### src/rtl/alu_pkg.sv
// Shared ALU definitions: 3-bit ALU op codes, major opcodes, default datapath width.
// Latency: n/a (types, constants and a pure function only).
// Backpressure: n/a.
package alu_pkg;

  localparam int DATA_W_DEF = 32;

  localparam logic [2:0] ALU_ADD = 3'b000;
  localparam logic [2:0] ALU_SUB = 3'b001;
  localparam logic [2:0] ALU_AND = 3'b010;
  localparam logic [2:0] ALU_OR  = 3'b011;
  localparam logic [2:0] ALU_XOR = 3'b100;
  localparam logic [2:0] ALU_SLL = 3'b101;
  localparam logic [2:0] ALU_SRA = 3'b110;
  localparam logic [2:0] ALU_SRL = 3'b111;

  localparam logic [6:0] OPC_RTYPE = 7'b0110011;
  localparam logic [6:0] OPC_ITYPE = 7'b0010011;

  // Source of the second ALU operand.
  typedef enum logic [1:0] {
    OPND_REG       = 2'd0,  // rs2 read data (or bypass)
    OPND_IMM_SEXT  = 2'd1,  // imm sign-extended to DATA_W
    OPND_IMM_SHAMT = 2'd2   // imm[4:0] zero-extended (shift amount)
  } opnd2_sel_e;

  // funct3 -> ALU op, shared by R and I forms. 'alt' picks sub over add
  // and sra over srl; the caller decides where that bit comes from.
  function automatic logic [2:0] funct3_to_alu(input logic [2:0] f3, input logic alt);
    logic [2:0] op;
    op = ALU_ADD;
    case (f3)
      3'b000:  op = alt ? ALU_SUB : ALU_ADD;
      3'b111:  op = ALU_AND;
      3'b110:  op = ALU_OR;
      3'b100:  op = ALU_XOR;
      3'b001:  op = ALU_SLL;
      3'b101:  op = alt ? ALU_SRA : ALU_SRL;
      default: op = ALU_ADD;
    endcase
    return op;
  endfunction

endpackage

### src/rtl/alu_ctrl_decode.sv
// Instruction field decode into ALU op, illegal flag and operand-2 select.
// Latency: combinational, zero cycles.
// Backpressure: none; pure function of its inputs.
//
// Ports: opcode/funct3/funct7/imm in; alu_ctrl, illegal, opnd2_sel, is_rtype out.
module alu_ctrl_decode
  import alu_pkg::*;
(
  input  logic [6:0]  opcode,
  input  logic [2:0]  funct3,
  input  logic [6:0]  funct7,
  input  logic [11:0] imm,
  output logic [2:0]  alu_ctrl,
  output logic        illegal,
  output opnd2_sel_e  opnd2_sel,
  output logic        is_rtype
);

  logic is_shift;
  assign is_shift = (funct3 == 3'b001) || (funct3 == 3'b101);

  always_comb begin
    alu_ctrl  = ALU_ADD;
    illegal   = 1'b0;
    opnd2_sel = OPND_REG;
    is_rtype  = 1'b0;
    case (opcode)
      OPC_RTYPE: begin
        is_rtype = 1'b1;
        alu_ctrl = funct3_to_alu(funct3, funct7[5]);
      end
      OPC_ITYPE: begin
        // Immediate add has no subtract form; only the shift-right uses imm[10].
        alu_ctrl  = funct3_to_alu(funct3, (funct3 == 3'b101) && imm[10]);
        opnd2_sel = is_shift ? OPND_IMM_SHAMT : OPND_IMM_SEXT;
      end
      default: illegal = 1'b1;
    endcase
    // slt/sltu encodings are not supported by this ALU.
    if ((funct3 == 3'b010) || (funct3 == 3'b011)) illegal = 1'b1;
    if (illegal) begin
      alu_ctrl  = ALU_ADD;
      opnd2_sel = OPND_REG;
    end
  end

  logic unused_bits;
  assign unused_bits = ^{funct7[6], funct7[4:0], imm[11], imm[9:0]};

endmodule

### src/rtl/id_ex_alu_stage.sv
// ID/EX pipeline register: decodes ALU op, selects operands, holds them for EX.
// Latency: one cycle from accept (valid_i && ready_o) to valid_o.
// Backpressure: ready_o = !valid_o || ready_i; outputs hold while stalled, stall_cnt_o saturates.
//
// Ports: clk_i, rst_n_i (async, active-low); upstream valid_i/ready_o with
// instruction fields and register data; fwd_* EX bypass; flush_i; downstream
// valid_o/ready_i with data1_o, data2_o, ALUCtrl_o, rd_o, regwrite_o, illegal_o;
// stall_cnt_o back-pressure counter.
// Optional feature macro: ID_EX_ALU_FWD_EN enables the EX-result bypass.
module id_ex_alu_stage
  import alu_pkg::*;
#(
  parameter int DATA_W = DATA_W_DEF,
  parameter int CNT_W  = 16
) (
  input  logic              clk_i,
  input  logic              rst_n_i,
  input  logic              valid_i,
  output logic              ready_o,
  input  logic [6:0]        opcode_i,
  input  logic [2:0]        funct3_i,
  input  logic [6:0]        funct7_i,
  input  logic [11:0]       imm_i,
  input  logic [4:0]        rs1_i,
  input  logic [4:0]        rs2_i,
  input  logic [4:0]        rd_i,
  input  logic [DATA_W-1:0] rs1_data_i,
  input  logic [DATA_W-1:0] rs2_data_i,
  input  logic              fwd_valid_i,
  input  logic [4:0]        fwd_rd_i,
  input  logic [DATA_W-1:0] fwd_data_i,
  input  logic              flush_i,
  output logic              valid_o,
  input  logic              ready_i,
  output logic [DATA_W-1:0] data1_o,
  output logic [DATA_W-1:0] data2_o,
  output logic [2:0]        ALUCtrl_o,
  output logic [4:0]        rd_o,
  output logic              regwrite_o,
  output logic              illegal_o,
  output logic [CNT_W-1:0]  stall_cnt_o
);

  logic [2:0]  dec_alu_ctrl;
  logic        dec_illegal;
  opnd2_sel_e  dec_opnd2_sel;
  logic        dec_is_rtype;

  alu_ctrl_decode u_decode (
    .opcode    (opcode_i),
    .funct3    (funct3_i),
    .funct7    (funct7_i),
    .imm       (imm_i),
    .alu_ctrl  (dec_alu_ctrl),
    .illegal   (dec_illegal),
    .opnd2_sel (dec_opnd2_sel),
    .is_rtype  (dec_is_rtype)
  );

  // Register operands, optionally bypassed from the EX result.
  logic [DATA_W-1:0] rs1_opnd;
  logic [DATA_W-1:0] rs2_opnd;

`ifdef ID_EX_ALU_FWD_EN
  logic fwd_hit1;
  logic fwd_hit2;
  assign fwd_hit1 = fwd_valid_i && (fwd_rd_i != 5'd0) && (fwd_rd_i == rs1_i);
  // rs2 is only a real source on R-type; the I-type rs2 field is immediate bits.
  assign fwd_hit2 = fwd_valid_i && (fwd_rd_i != 5'd0) && (fwd_rd_i == rs2_i) && dec_is_rtype;
  assign rs1_opnd = fwd_hit1 ? fwd_data_i : rs1_data_i;
  assign rs2_opnd = fwd_hit2 ? fwd_data_i : rs2_data_i;
`else
  assign rs1_opnd = rs1_data_i;
  assign rs2_opnd = rs2_data_i;
  logic unused_fwd;
  assign unused_fwd = ^{fwd_valid_i, fwd_rd_i, fwd_data_i, rs1_i, rs2_i, dec_is_rtype};
`endif

  logic [DATA_W-1:0] opnd2;
  always_comb begin
    opnd2 = rs2_opnd;
    case (dec_opnd2_sel)
      OPND_IMM_SEXT:  opnd2 = {{(DATA_W-12){imm_i[11]}}, imm_i};
      OPND_IMM_SHAMT: opnd2 = {{(DATA_W-5){1'b0}}, imm_i[4:0]};
      default:        opnd2 = rs2_opnd;
    endcase
  end

  logic accept;
  logic stalled;
  assign ready_o = !valid_o || ready_i;
  assign accept  = valid_i && ready_o;
  assign stalled = valid_o && !ready_i;

  always_ff @(posedge clk_i or negedge rst_n_i) begin
    if (!rst_n_i) begin
      valid_o     <= 1'b0;
      data1_o     <= '0;
      data2_o     <= '0;
      ALUCtrl_o   <= ALU_ADD;
      rd_o        <= 5'd0;
      regwrite_o  <= 1'b0;
      illegal_o   <= 1'b0;
      stall_cnt_o <= '0;
    end else begin
      // Flush wins over an accept in the same cycle.
      if (flush_i) begin
        valid_o <= 1'b0;
      end else if (accept) begin
        valid_o    <= 1'b1;
        data1_o    <= rs1_opnd;
        data2_o    <= opnd2;
        ALUCtrl_o  <= dec_alu_ctrl;
        rd_o       <= rd_i;
        regwrite_o <= !dec_illegal && (rd_i != 5'd0);
        illegal_o  <= dec_illegal;
      end else if (ready_i) begin
        valid_o <= 1'b0;
      end

      if (stalled && (stall_cnt_o != {CNT_W{1'b1}})) begin
        stall_cnt_o <= stall_cnt_o + {{(CNT_W-1){1'b0}}, 1'b1};
      end
    end
  end

endmodule

### config.mk
export PLATFORM = asap7
export DESIGN_NAME = id_ex_alu_stage
export DESIGN_NICKNAME = d
export VERILOG_FILES = /design/src/rtl/alu_pkg.sv /design/src/rtl/alu_ctrl_decode.sv /design/src/rtl/id_ex_alu_stage.sv
export SDC_FILE = /design/constraint.sdc
export NUM_CORES = 1
export LEC_CHECK = 0
export BUFFER_PORTS_ARGS = -buffer_cell BUFx4_ASAP7_75t_R
export CORE_UTILIZATION = 49
export CORNER = BC
export DETAILED_ROUTE_END_ITERATION = 7
export GPL_TIMING_DRIVEN = 0
export PLACE_DENSITY = 0.78
export SYNTH_ARGS = -nofsm -noshare
export SYNTH_HDL_FRONTEND = slang
export SYNTH_SLANG_ARGS = --single-unit
### constraint.sdc
# times in ps, capacitances in fF
create_clock -name clk_i -period 240 [get_ports clk_i]
set_input_delay 48 -clock clk_i [delete_from_list [all_inputs] [get_ports clk_i]]
set_output_delay 48 -clock clk_i [all_outputs]
set_load 0.5 [all_outputs]
==> results of run 1 <==
## cell usage in the layout (no fill, tap or decap), drive strengths merged
cell,synthesis,layout
TIEHI,1,91
OR5,7,7
AND3,8,8
AO21,42,42
AO31,1,1
AND4,3,3
OA31,21,21
AO221,7,7
NOR2,10,10
OR3,8,8
OR2,7,7
AND5,7,7
AOI21,4,4
OA22,21,21
INV,102,104
OR4,11,11
NAND2,8,8
XNOR2,9,9
AND2,48,48
OA21,8,8
BUF,27,228
AO22,1,1
DFFASRHQN,91,91
OA211,6,6
## flip-flops by register name, indices dropped and copies added (netlist names)
signal / count
ALUCtrl_o: 3
data1_o: 32
data2_o: 32
illegal_o: 1
rd_o: 5
regwrite_o: 1
stall_cnt_o: 16
valid_o: 1
## cells by family after synthesis
| logic type | count (synthesis) |
|---|---|
| AOI/OAI and AO/OA | 111 |
| xor gates and xnor gates | 9 |
| DFF | 91 |
| and+or+nand+nor | 117 |
| other | 1 |
| buffers and inverters | 129 |
## where the power goes
group	internal, mW	leakage, nW	switching, mW
Combinational	0.338	37.0	0.203
Clock	0.197	1.65	0.195
Sequential	0.606	10.7	0.0631
Total	1.14	49.4	0.460
## stage by stage
| stage | setup WS, ps | util, % |
|---|---|---|
| floorplan | 63.3 | - |
| global placement | 38.5 | 68.8 |
| detailed placement | 37.0 | 68.8 |
| CTS | 37.7 | 70.2 |
| global route | 32.6 | 70.2 |
| finish | 39.5 | 70.2 |
## worst min path at each step
stage,start,to,cells past startpoint
after CTS,valid_i,valid_o,2
final,valid_i,valid_o,2
after floorplan,rst_n_i,ALUCtrl_o[0],0
after global routing,valid_i,valid_o,2
after detailed placement,stall_cnt_o[15],stall_cnt_o[15],1
after global placement,stall_cnt_o[15],stall_cnt_o[15],1
## metal layers
layer / up-vias / wire [µm] / share of wire (%) / track usage [%]
M5: 2 / 108 / 6.6 / 5.03
M2: 2833 / 563 / 34 / 22.8
M6: 0 / 0 / 0 / 0
M1: 1981 / - / - / -
M7: - / 0 / 0 / 0
M4: 114 / 222 / 13 / 4.94
M3: 397 / 750 / 46 / 19.8
## layout make-up
type	count	area share (%)
well taps	86	2.60
multi-input cells	237	28.4
plain buffers	27	2.57
clock inverters	2	0.181
clock buffers	14	1.92
flip-flops and latches	91	35.8
inverters	102	4.66
repair buffers	187	19.8
tie cells	91	4.13
## worst reg2reg max path: stages, from the launching register on
cell and delay, ps:
DFFASRHQNx1 51, NOR2x2 20, INVx3 14, AND3x1 26, BUFx6f 19, BUFx2 28
OA22x2 24
==> results.sh, run 1 <==
export IMPL_outcome="completed"
export IMPL_final_antenna_net_count=0
export IMPL_nFillCells=752
export IMPL_cts_htree_levels=3
export IMPL_synth_fa_ha_area_share_pct=0
export IMPL_finalHoldViolations=0
export IMPL_period_share_pct=83.6
export IMPL_synth_cells=458
export IMPL_reg2reg_from="valid_o"
export IMPL_min_path_type="input port to flop"
export IMPL_synth_cell_types=36
export IMPL_cp_num_buf_inv=2
export IMPL_cts_tree="done"
export IMPL_final_nets=897
export IMPL_power_per_cell_area_nw_per_um2=16600
export IMPL_synth_top_cell_area_share_pct=50.1
export IMPL_drive_gt1_share_pct=47.8
export IMPL_vias=5327
export IMPL_synth_compound_area_share_pct=21.5
export IMPL_clock_fmax_mhz=4990
export IMPL_crit_chain="NOR2x2, INVx3, BUFx4"
export IMPL_async_flop_share_pct=100
export IMPL_vdd_drop_max_mv=8.70
export IMPL_numCtsBuffers=9
export IMPL_reg2reg_to="data2_o[23]"
export IMPL_critPathMaxFanout=6
export IMPL_fp_row_count=43
export IMPL_wl_per_cell_um=1.97
export IMPL_routed_wl_um=1650
export IMPL_core_um2=137
export IMPL_cp_slowest_stage_delay_ps=51
export IMPL_dieWidth_um=13.9
export IMPL_hold_buffers=0
export IMPL_dpl_hpwl_um=1270
export IMPL_cp_endpoint="ready_o"
export IMPL_synthTopCellsByArea="DFFASRHQNx1, OA31x2, INVx1, AND2x2, AO21x1"
export IMPL_holdWs_ps=19.6
export IMPL_grt_pass1_vias=5153
export IMPL_cts_clk_slew_worst_paths_ps=19
export IMPL_ff_latch_area_um2=34.5
export IMPL_gr_usage_all_layers_pct=10.6
export IMPL_grt_pass1_wl_um=2600
export IMPL_clk_latency_ps=48
export IMPL_via_per_inst=6.36
export IMPL_synth_xor_area_share_pct=2.22
export IMPL_cts_setup_buffers=0
export IMPL_cts_path_max_buffers=2
export IMPL_ys_top_cells_by_count="INVx1, DFFASRHQNx1, AND2x2, AO21x1"
export IMPL_post_cts_resized=0
export IMPL_die_height_um=13.9
export IMPL_ioPinCount=243
export IMPL_synthMostInstantiatedCell="INVx1"
export IMPL_p_leak_nw=49.4
export IMPL_synth_warnings=1
export IMPL_finalCriticalPeriod_ps=201
export IMPL_gp_congestion=0.572
export IMPL_synth_seq_cells=91
export IMPL_yosysSeqAreaShare_pct=50.1
export IMPL_crit_start="valid_o"
export IMPL_path_depth=3
export IMPL_synthesis_area_um2=68.9
export IMPL_drt_iter0_drc=139
export IMPL_overflow=0
export IMPL_ys_flop_type="DFFASRHQNx1"
export IMPL_syn_mean_instance_area_um2=0.150
export IMPL_syn_to_final_growth_pct=40.0
export IMPL_n_antenna_cell=0
export IMPL_slew_violations=0
export IMPL_cts_root_buf="BUFx4"
export IMPL_worstSetupStartpointType="flop"
export IMPL_final_setup_viol_count=0
export IMPL_rsz0062_at_grt="false"
export IMPL_final_cells=837
export IMPL_grt_max_degree=92
export IMPL_crit_arrival_ps=153
export IMPL_r2r_slack_ps=47
export IMPL_slew_headroom_pct=42.2
export IMPL_ff2ff_path_depth=6
export IMPL_die_area_um2=192
export IMPL_synth_top_area_cell="DFFASRHQNx1"
export IMPL_placed_area_um2=94.4
export IMPL_multi_input_area_um2=27.4
export IMPL_cp_top_family="flip-flops"
export IMPL_dp_cells=821
export IMPL_critPathKind="flop to output port"
export IMPL_synth_comb_area_leader="compound AO/OA/AOI/OAI gates"
export IMPL_fin_area_um2=96.4
export IMPL_firstDrtPassIters=4
export IMPL_yosys_area_share_simple_pct=16.0
export IMPL_total_power_mw=1.60
export IMPL_initial_core_util_pct=50.2
export IMPL_tns_ps=0
export IMPL_slowest_stage="DFFASRHQNx1"
export IMPL_clkSinkCount=91
export IMPL_tightest_slew_ps=185
export IMPL_fin_skew_ps=2.98
export IMPL_drv_cap=0
export IMPL_crit_required_ps=192
export IMPL_endpoint_kind="output port"
export IMPL_drc=0
export IMPL_io_buffers=187
Power figures use the tool's default switching activity.
==> run 2, diff against run 1 <==
--- a/config.mk
+++ b/config.mk
@@ -6,11 +6,11 @@
 export NUM_CORES = 1
 export LEC_CHECK = 0
 export BUFFER_PORTS_ARGS = -buffer_cell BUFx4_ASAP7_75t_R
-export CORE_UTILIZATION = 49
+export CORE_UTILIZATION = 44
 export CORNER = BC
 export DETAILED_ROUTE_END_ITERATION = 7
 export GPL_TIMING_DRIVEN = 0
-export PLACE_DENSITY = 0.78
+export PLACE_DENSITY = 0.74
 export SYNTH_ARGS = -nofsm -noshare
 export SYNTH_HDL_FRONTEND = slang
 export SYNTH_SLANG_ARGS = --single-unit
==> constraint.sdc (replaced) <==
# times in ps, capacitances in fF
create_clock -name clk_i -period 165 [get_ports clk_i]
set_input_delay 33 -clock clk_i [delete_from_list [all_inputs] [get_ports clk_i]]
set_output_delay 33 -clock clk_i [all_outputs]
set_load 0.5 [all_outputs]
==> run 2 against run 1 <==
  * Critical path depth increased by 4
  * Cell area grew 8.1%
  * Routed wire length increased by 5.3%
  * Clock skew is 0.57 ps higher
  * Largest power group is now combinational cells
  * Cell count is 5.6% higher
  * Register-to-register slack worse by 59 ps
  * Sequential power up 41%
  * Critical endpoint is now data1_o[1]
  * The flow now finishes with violations (setup timing)
==> results.sh, run 2 (synthesis results as in run 1) <==
export IMPL_outcome="complete, but fails checks"
export IMPL_violations="setup timing"
export IMPL_tightest_slew_ps=191
export IMPL_reg2reg_from="valid_o"
export IMPL_firstDrtPassIters=4
export IMPL_wl_per_cell_um=1.96
export IMPL_cts_path_max_buffers=2
export IMPL_utilization_pct=67.3
export IMPL_io_buffers=187
export IMPL_cts_root_buf="BUFx4"
export IMPL_initial_core_util_pct=44.5
export IMPL_finalHoldViolations=0
export IMPL_crit_start="valid_o"
export IMPL_rsz0062_at_grt="true"
export IMPL_drt_iter0_drc=129
export IMPL_multi_input_area_um2=29.4
export IMPL_layout_common_cells="BUFx4, DFFASRHQNx1, TIEHIx1"
export IMPL_cts_clk_slew_worst_paths_ps=20
export IMPL_die_height_um=14.5
export IMPL_grt_pass1_wl_um=2660
export IMPL_fin_skew_ps=3.54
export IMPL_worstSetupStartpointType="flop"
export IMPL_min_path_type="input port to flop"
export IMPL_ff_latch_area_um2=34.5
export IMPL_gp_congestion=0.586
export IMPL_critPathMaxFanout=10
export IMPL_clkSinkCount=91
export IMPL_gr_usage_all_layers_pct=10.0
export IMPL_layout_commonest_cell="BUFx4"
export IMPL_fp_row_count=46
export IMPL_die_area_um2=211
export IMPL_overflow=0
export IMPL_holdWs_ps=3.05
export IMPL_grt_max_degree=92
export IMPL_crit_required_ps=199
export IMPL_dpl_hpwl_um=1310
export IMPL_finalWorstSetupSlack_ps=-12.4
export IMPL_vias=5466
export IMPL_hold_buffers=0
export IMPL_numCtsBuffers=9
export IMPL_final_nets=940
export IMPL_routed_wl_um=1730
export IMPL_drv_cap=0
export IMPL_n_antenna_cell=0
export IMPL_hold_path_startpoint="valid_i"
export IMPL_finalCriticalPeriod_ps=177
export IMPL_critPathKind="flop to flop"
export IMPL_syn_to_final_growth_pct=51.3
export IMPL_cp_slowest_stage_delay_ps=52
export IMPL_vdd_drop_max_mv=6.46
export IMPL_final_setup_viol_count=93
export IMPL_crit_chain="NOR2x2, INVx3, AND3x4, BUFx12f, BUFx12f, AND2x2, AO21x1"
export IMPL_power_per_cell_area_nw_per_um2=24100
export IMPL_slowest_stage="DFFASRHQNx1"
export IMPL_p_leak_nw=57.4
export IMPL_clk_latency_ps=49
export IMPL_slew_headroom_pct=40.4
export IMPL_cts_tree="done"
export IMPL_grt_pass1_vias=5363
export IMPL_dieWidth_um=14.5
export IMPL_nFillCells=783
export IMPL_placed_area_um2=97.2
export IMPL_drc=0
export IMPL_fin_area_um2=104
export IMPL_period_share_pct=108
export IMPL_drive_gt1_share_pct=53.0
export IMPL_core_um2=155
export IMPL_slew_violations=0
export IMPL_cts_htree_levels=3
export IMPL_ioPinCount=243
export IMPL_final_antenna_net_count=0
export IMPL_critPathMostFrequentCell="BUFx12f"
export IMPL_crit_arrival_ps=212
export IMPL_via_per_inst=6.18
export IMPL_clock_fmax_mhz=5640
export IMPL_endpoint_kind="flop"
export IMPL_largestRegisters="data1_o (32), data2_o (32), stall_cnt_o (16)"
## run 2: metrics by stage
stage	worst slack [ps]	std cells	power (mW)	setup TNS [ps]
finish	-12.4	884	2.52	-803
global route	-17.7	884	2.59	-1299
CTS	-11.4	875	2.47	-722
detailed placement	-28.7	827	1.80	-1345
global placement	-28.5	827	1.79	-1262
floorplan	-11.3	548	1.39	-182
## run 2: what timing repair did
action	in CTS	in global routing
pin swaps	22	10
cloned	2	0
gates resized for setup	41	17
setup buffers	32	9
endpoints found under the setup margin	102	105
## run 2: final cells by class
cell class | instances | share of cell area [%]
timing repair buffer | 230 | 22.6
tap | 92 | 2.57
multi-input combinational | 237 | 28.2
tie | 91 | 3.82
buffer | 27 | 3.48
clock buffer | 13 | 1.57
inverter | 102 | 4.53
sequential | 91 | 33.1
clock inverter | 1 | 0.0700
## run 2: layer usage
layer	GRT usage, %	vias up	wire length [µm]
M3	18.7	407	785
M4	3.09	119	188
M1	-	2068	-
M7	0	-	0
M5	5.59	0	136
M6	0	0	0
M2	22.1	2872	621
## run 2: worst max-delay path, delay by kind of cell, from the launching register on
kind            cells  cell delay, ps
flops               1              52
compound gates      1              12
simple gates        3              53
buf+inv             3              40
## run 2: path summary, 6_finish.rpt
path | end | slack, ps | depth (start not counted)
worst max-delay path | data1_o[1] | -12 | 7
worst min-delay path | valid_o | 3 | 2
worst max register to register | data1_o[1] | -12 | 7
worst min register to register | regwrite_o | 48 | 2
max in group asynchronous | stall_cnt_o[4] | 106 | 1
min in group asynchronous | data1_o[8] | 8 | 1
## run 2: report_power, final
| group | switching [mW] | internal, mW | leakage [nW] |
|---|---|---|---|
| clock | 0.264 | 0.250 | 1.39 |
| sequential | 0.0635 | 0.882 | 10.7 |
| combinational | 0.391 | 0.665 | 45.4 |
| total | 0.719 | 1.80 | 57.4 |
==> run 3, diff against run 2 <==
--- a/config.mk
+++ b/config.mk
@@ -10,7 +10,7 @@
 export CORNER = BC
 export DETAILED_ROUTE_END_ITERATION = 7
 export GPL_TIMING_DRIVEN = 0
-export PLACE_DENSITY = 0.74
+export PLACE_DENSITY_LB_ADDON = 0.05
 export SYNTH_ARGS = -nofsm -noshare
 export SYNTH_HDL_FRONTEND = slang
 export SYNTH_SLANG_ARGS = --single-unit
==> run 3 against run 2 <==
  * The run still ends with setup timing unresolved
  * Clock-buffer cell count up 1
  * Register-to-register slack worse by 4 ps
  * Clock power up 7.4%
  * Clock skew up 0.23 ps
  * Fmax down 2.0%
  * Cell count down 0.23%
  * Hold slack worse by 1.4 ps
  * Die area unchanged
  * Routed wire length about the same
  * Critical path depth unchanged
  * Largest power group unchanged
  * Combinational power down 4%
==> results.sh, run 3 (synthesis results as in run 1) <==
export IMPL_grt_use_m2_pct=21.4
export IMPL_reg2reg_to="data1_o[8]"
export IMPL_clkSinkCount=91
export IMPL_ff2ff_path_depth=7
export IMPL_p_sw_share_pct=29.0
export IMPL_gr_usage_all_layers_pct=9.90
export IMPL_endpoint_kind="flop"
export IMPL_hold_buffers=0
export IMPL_total_power_mw=2.53
export IMPL_placed_area_um2=97.2
export IMPL_finalWorstSetupSlack_ps=-16.0
export IMPL_grt_use_m3_pct=18.2
export IMPL_vdd_drop_max_mv=8.53
export IMPL_die_height_um=14.5
export IMPL_wl_m4_um=199
export IMPL_wl_per_cell_um=1.96
export IMPL_cp_endpoint="data1_o[8]"
export IMPL_crit_start="valid_o"
export IMPL_crit_required_ps=201
export IMPL_grt_max_degree=92
export IMPL_cts_tree="done"
export IMPL_min_path_type="input port to async pin"
export IMPL_gp_congestion=0.558
export IMPL_critPathKind="flop to flop"
export IMPL_outcome="complete, but fails checks"
export IMPL_grt_pass1_wl_um=2640
export IMPL_final_setup_viol_count=94
export IMPL_power_per_cell_area_nw_per_um2=24200
export IMPL_grtUsagem4_pct=4.30
export IMPL_m2Wirelength_um=613
export IMPL_wl_m3_um=781
export IMPL_syn_to_final_growth_pct=51.5
export IMPL_largestRegisters="data1_o (32), data2_o (32), stall_cnt_o (16)"
export IMPL_rsz0062_at_grt="true"
export IMPL_slew_headroom_pct=35.2
export IMPL_final_cells=882
export IMPL_p_int_mw=1.79
export IMPL_numCtsBuffers=9
export IMPL_grt_busiest_layer="M2"
export IMPL_finalHoldViolations=0
export IMPL_via_per_inst=6.16
export IMPL_critPathMaxFanout=8
export IMPL_crit_arrival_ps=217
export IMPL_initial_core_util_pct=44.5
export IMPL_period_share_pct=110
export IMPL_dieWidth_um=14.5
export IMPL_cts_root_buf="BUFx4"
export IMPL_power_frac_comb_pct=40.5
export IMPL_layout_commonest_cell="BUFx4"
export IMPL_fin_area_um2=104
export IMPL_drv_cap=0
export IMPL_cts_clk_slew_worst_paths_ps=21
export IMPL_layout_common_cells="BUFx4, INVx1, DFFASRHQNx1, TIEHIx1, AO21x1"
export IMPL_ioPinCount=243
export IMPL_reg2reg_from="valid_o"
export IMPL_r2r_slack_ps=-16
export IMPL_cts_path_max_buffers=2
export IMPL_worstSetupStartpointType="flop"
export IMPL_finalCriticalPeriod_ps=181
export IMPL_grt_pass1_vias=5304
export IMPL_drive_gt1_share_pct=52.4
export IMPL_p_switching_uw=732
export IMPL_seq_power_share_pct=37.6
export IMPL_clock_fmax_mhz=5520
export IMPL_firstDrtPassIters=4
export IMPL_pwr_share_clk_pct=21.8
export IMPL_clk_latency_ps=49
export IMPL_overflow=0
export IMPL_routed_wl_um=1730
export IMPL_drc=0
export IMPL_p_leak_nw=57.4
export IMPL_final_nets=936
export IMPL_fin_skew_ps=3.77
export IMPL_dp_cells=827
export IMPL_violations="setup timing"
export IMPL_die_area_um2=211
export IMPL_tightest_slew_ps=208
export IMPL_io_buffers=187
export IMPL_core_um2=155
export IMPL_drt_iter0_drc=79
export IMPL_n_antenna_cell=0
export IMPL_slew_violations=0
export IMPL_dpl_hpwl_um=1260
export IMPL_cts_htree_levels=3
export IMPL_fp_row_count=46
export IMPL_vias=5437
export IMPL_final_antenna_net_count=0
[run 3: power groups by stage]
| stage | Sequential, mW | Combinational, mW | Clock (mW) |
|---|---|---|---|
| 3_3_place_gp | 0.991 | 0.799 | 0 |
| 6_report | 0.951 | 1.02 | 0.552 |
| 2_1_floorplan | 0.981 | 0.410 | 0 |
| 4_1_cts | 0.951 | 0.953 | 0.557 |
| 3_5_place_dp | 0.993 | 0.805 | 0 |
| 5_1_grt | 0.958 | 1.07 | 0.579 |
[run 3: final cells by class]
class,instances,area [µm²]
fill,838,50.6
timing repair buffer,226,23.1
tap,92,2.68
buffer,27,3.62
sequential,91,34.5
inverter,102,4.59
multi-input combinational,237,30.0
tie,91,3.98
clock buffer,14,1.75
clock inverter,2,0.175
[run 3: worst min path at each step]
stage                    start         endpoint  depth (start not counted)
5_1_grt                valid_i          valid_o                          2
6_report               rst_n_i      data1_o[17]                          1
3_5_place_dp   stall_cnt_o[15]  stall_cnt_o[15]                          1
4_1_cts                valid_i          valid_o                          2
2_1_floorplan          rst_n_i     ALUCtrl_o[0]                          0
3_3_place_gp   stall_cnt_o[15]  stall_cnt_o[15]                          1
[run 3: timing repair]
item	CTS	global route
endpoints found under the setup margin	101	107
hold endpoints to repair	0	0
pin swaps	14	13
setup buffers	21	14
gates resized for setup	28	29
cloned	2	2
[run 3: worst max-delay path, cell delays in order, from the launching register on]
cell	delay, ps
DFFASRHQNx1	52
NOR2x2	16
INVx3	10
AND3x4	24
BUFx12f	16
BUFx6f	16
AND2x2	14
AO21x1	11
[run 3: through the flow]
stage	hold WS [ps]	worst slack [ps]	TNS [ps]	utilization [%]
after global routing	0.0751	-22.2	-1685	67.4
final	1.70	-16.0	-1150	67.4
after detailed placement	41.1	-30.2	-1344	62.7
after global placement	39.4	-29.2	-1263	62.7
after CTS	2.10	-16.6	-1151	65.7
after floorplan	16.1	-11.3	-182	-
[run 3: per-layer routing]
layer  up-vias  share of wire, %
M7           -                 0
M6           0                 0
M5           0               7.9
M4         121                11
M3         384                45
M2        2868                35
M1        2064                 -
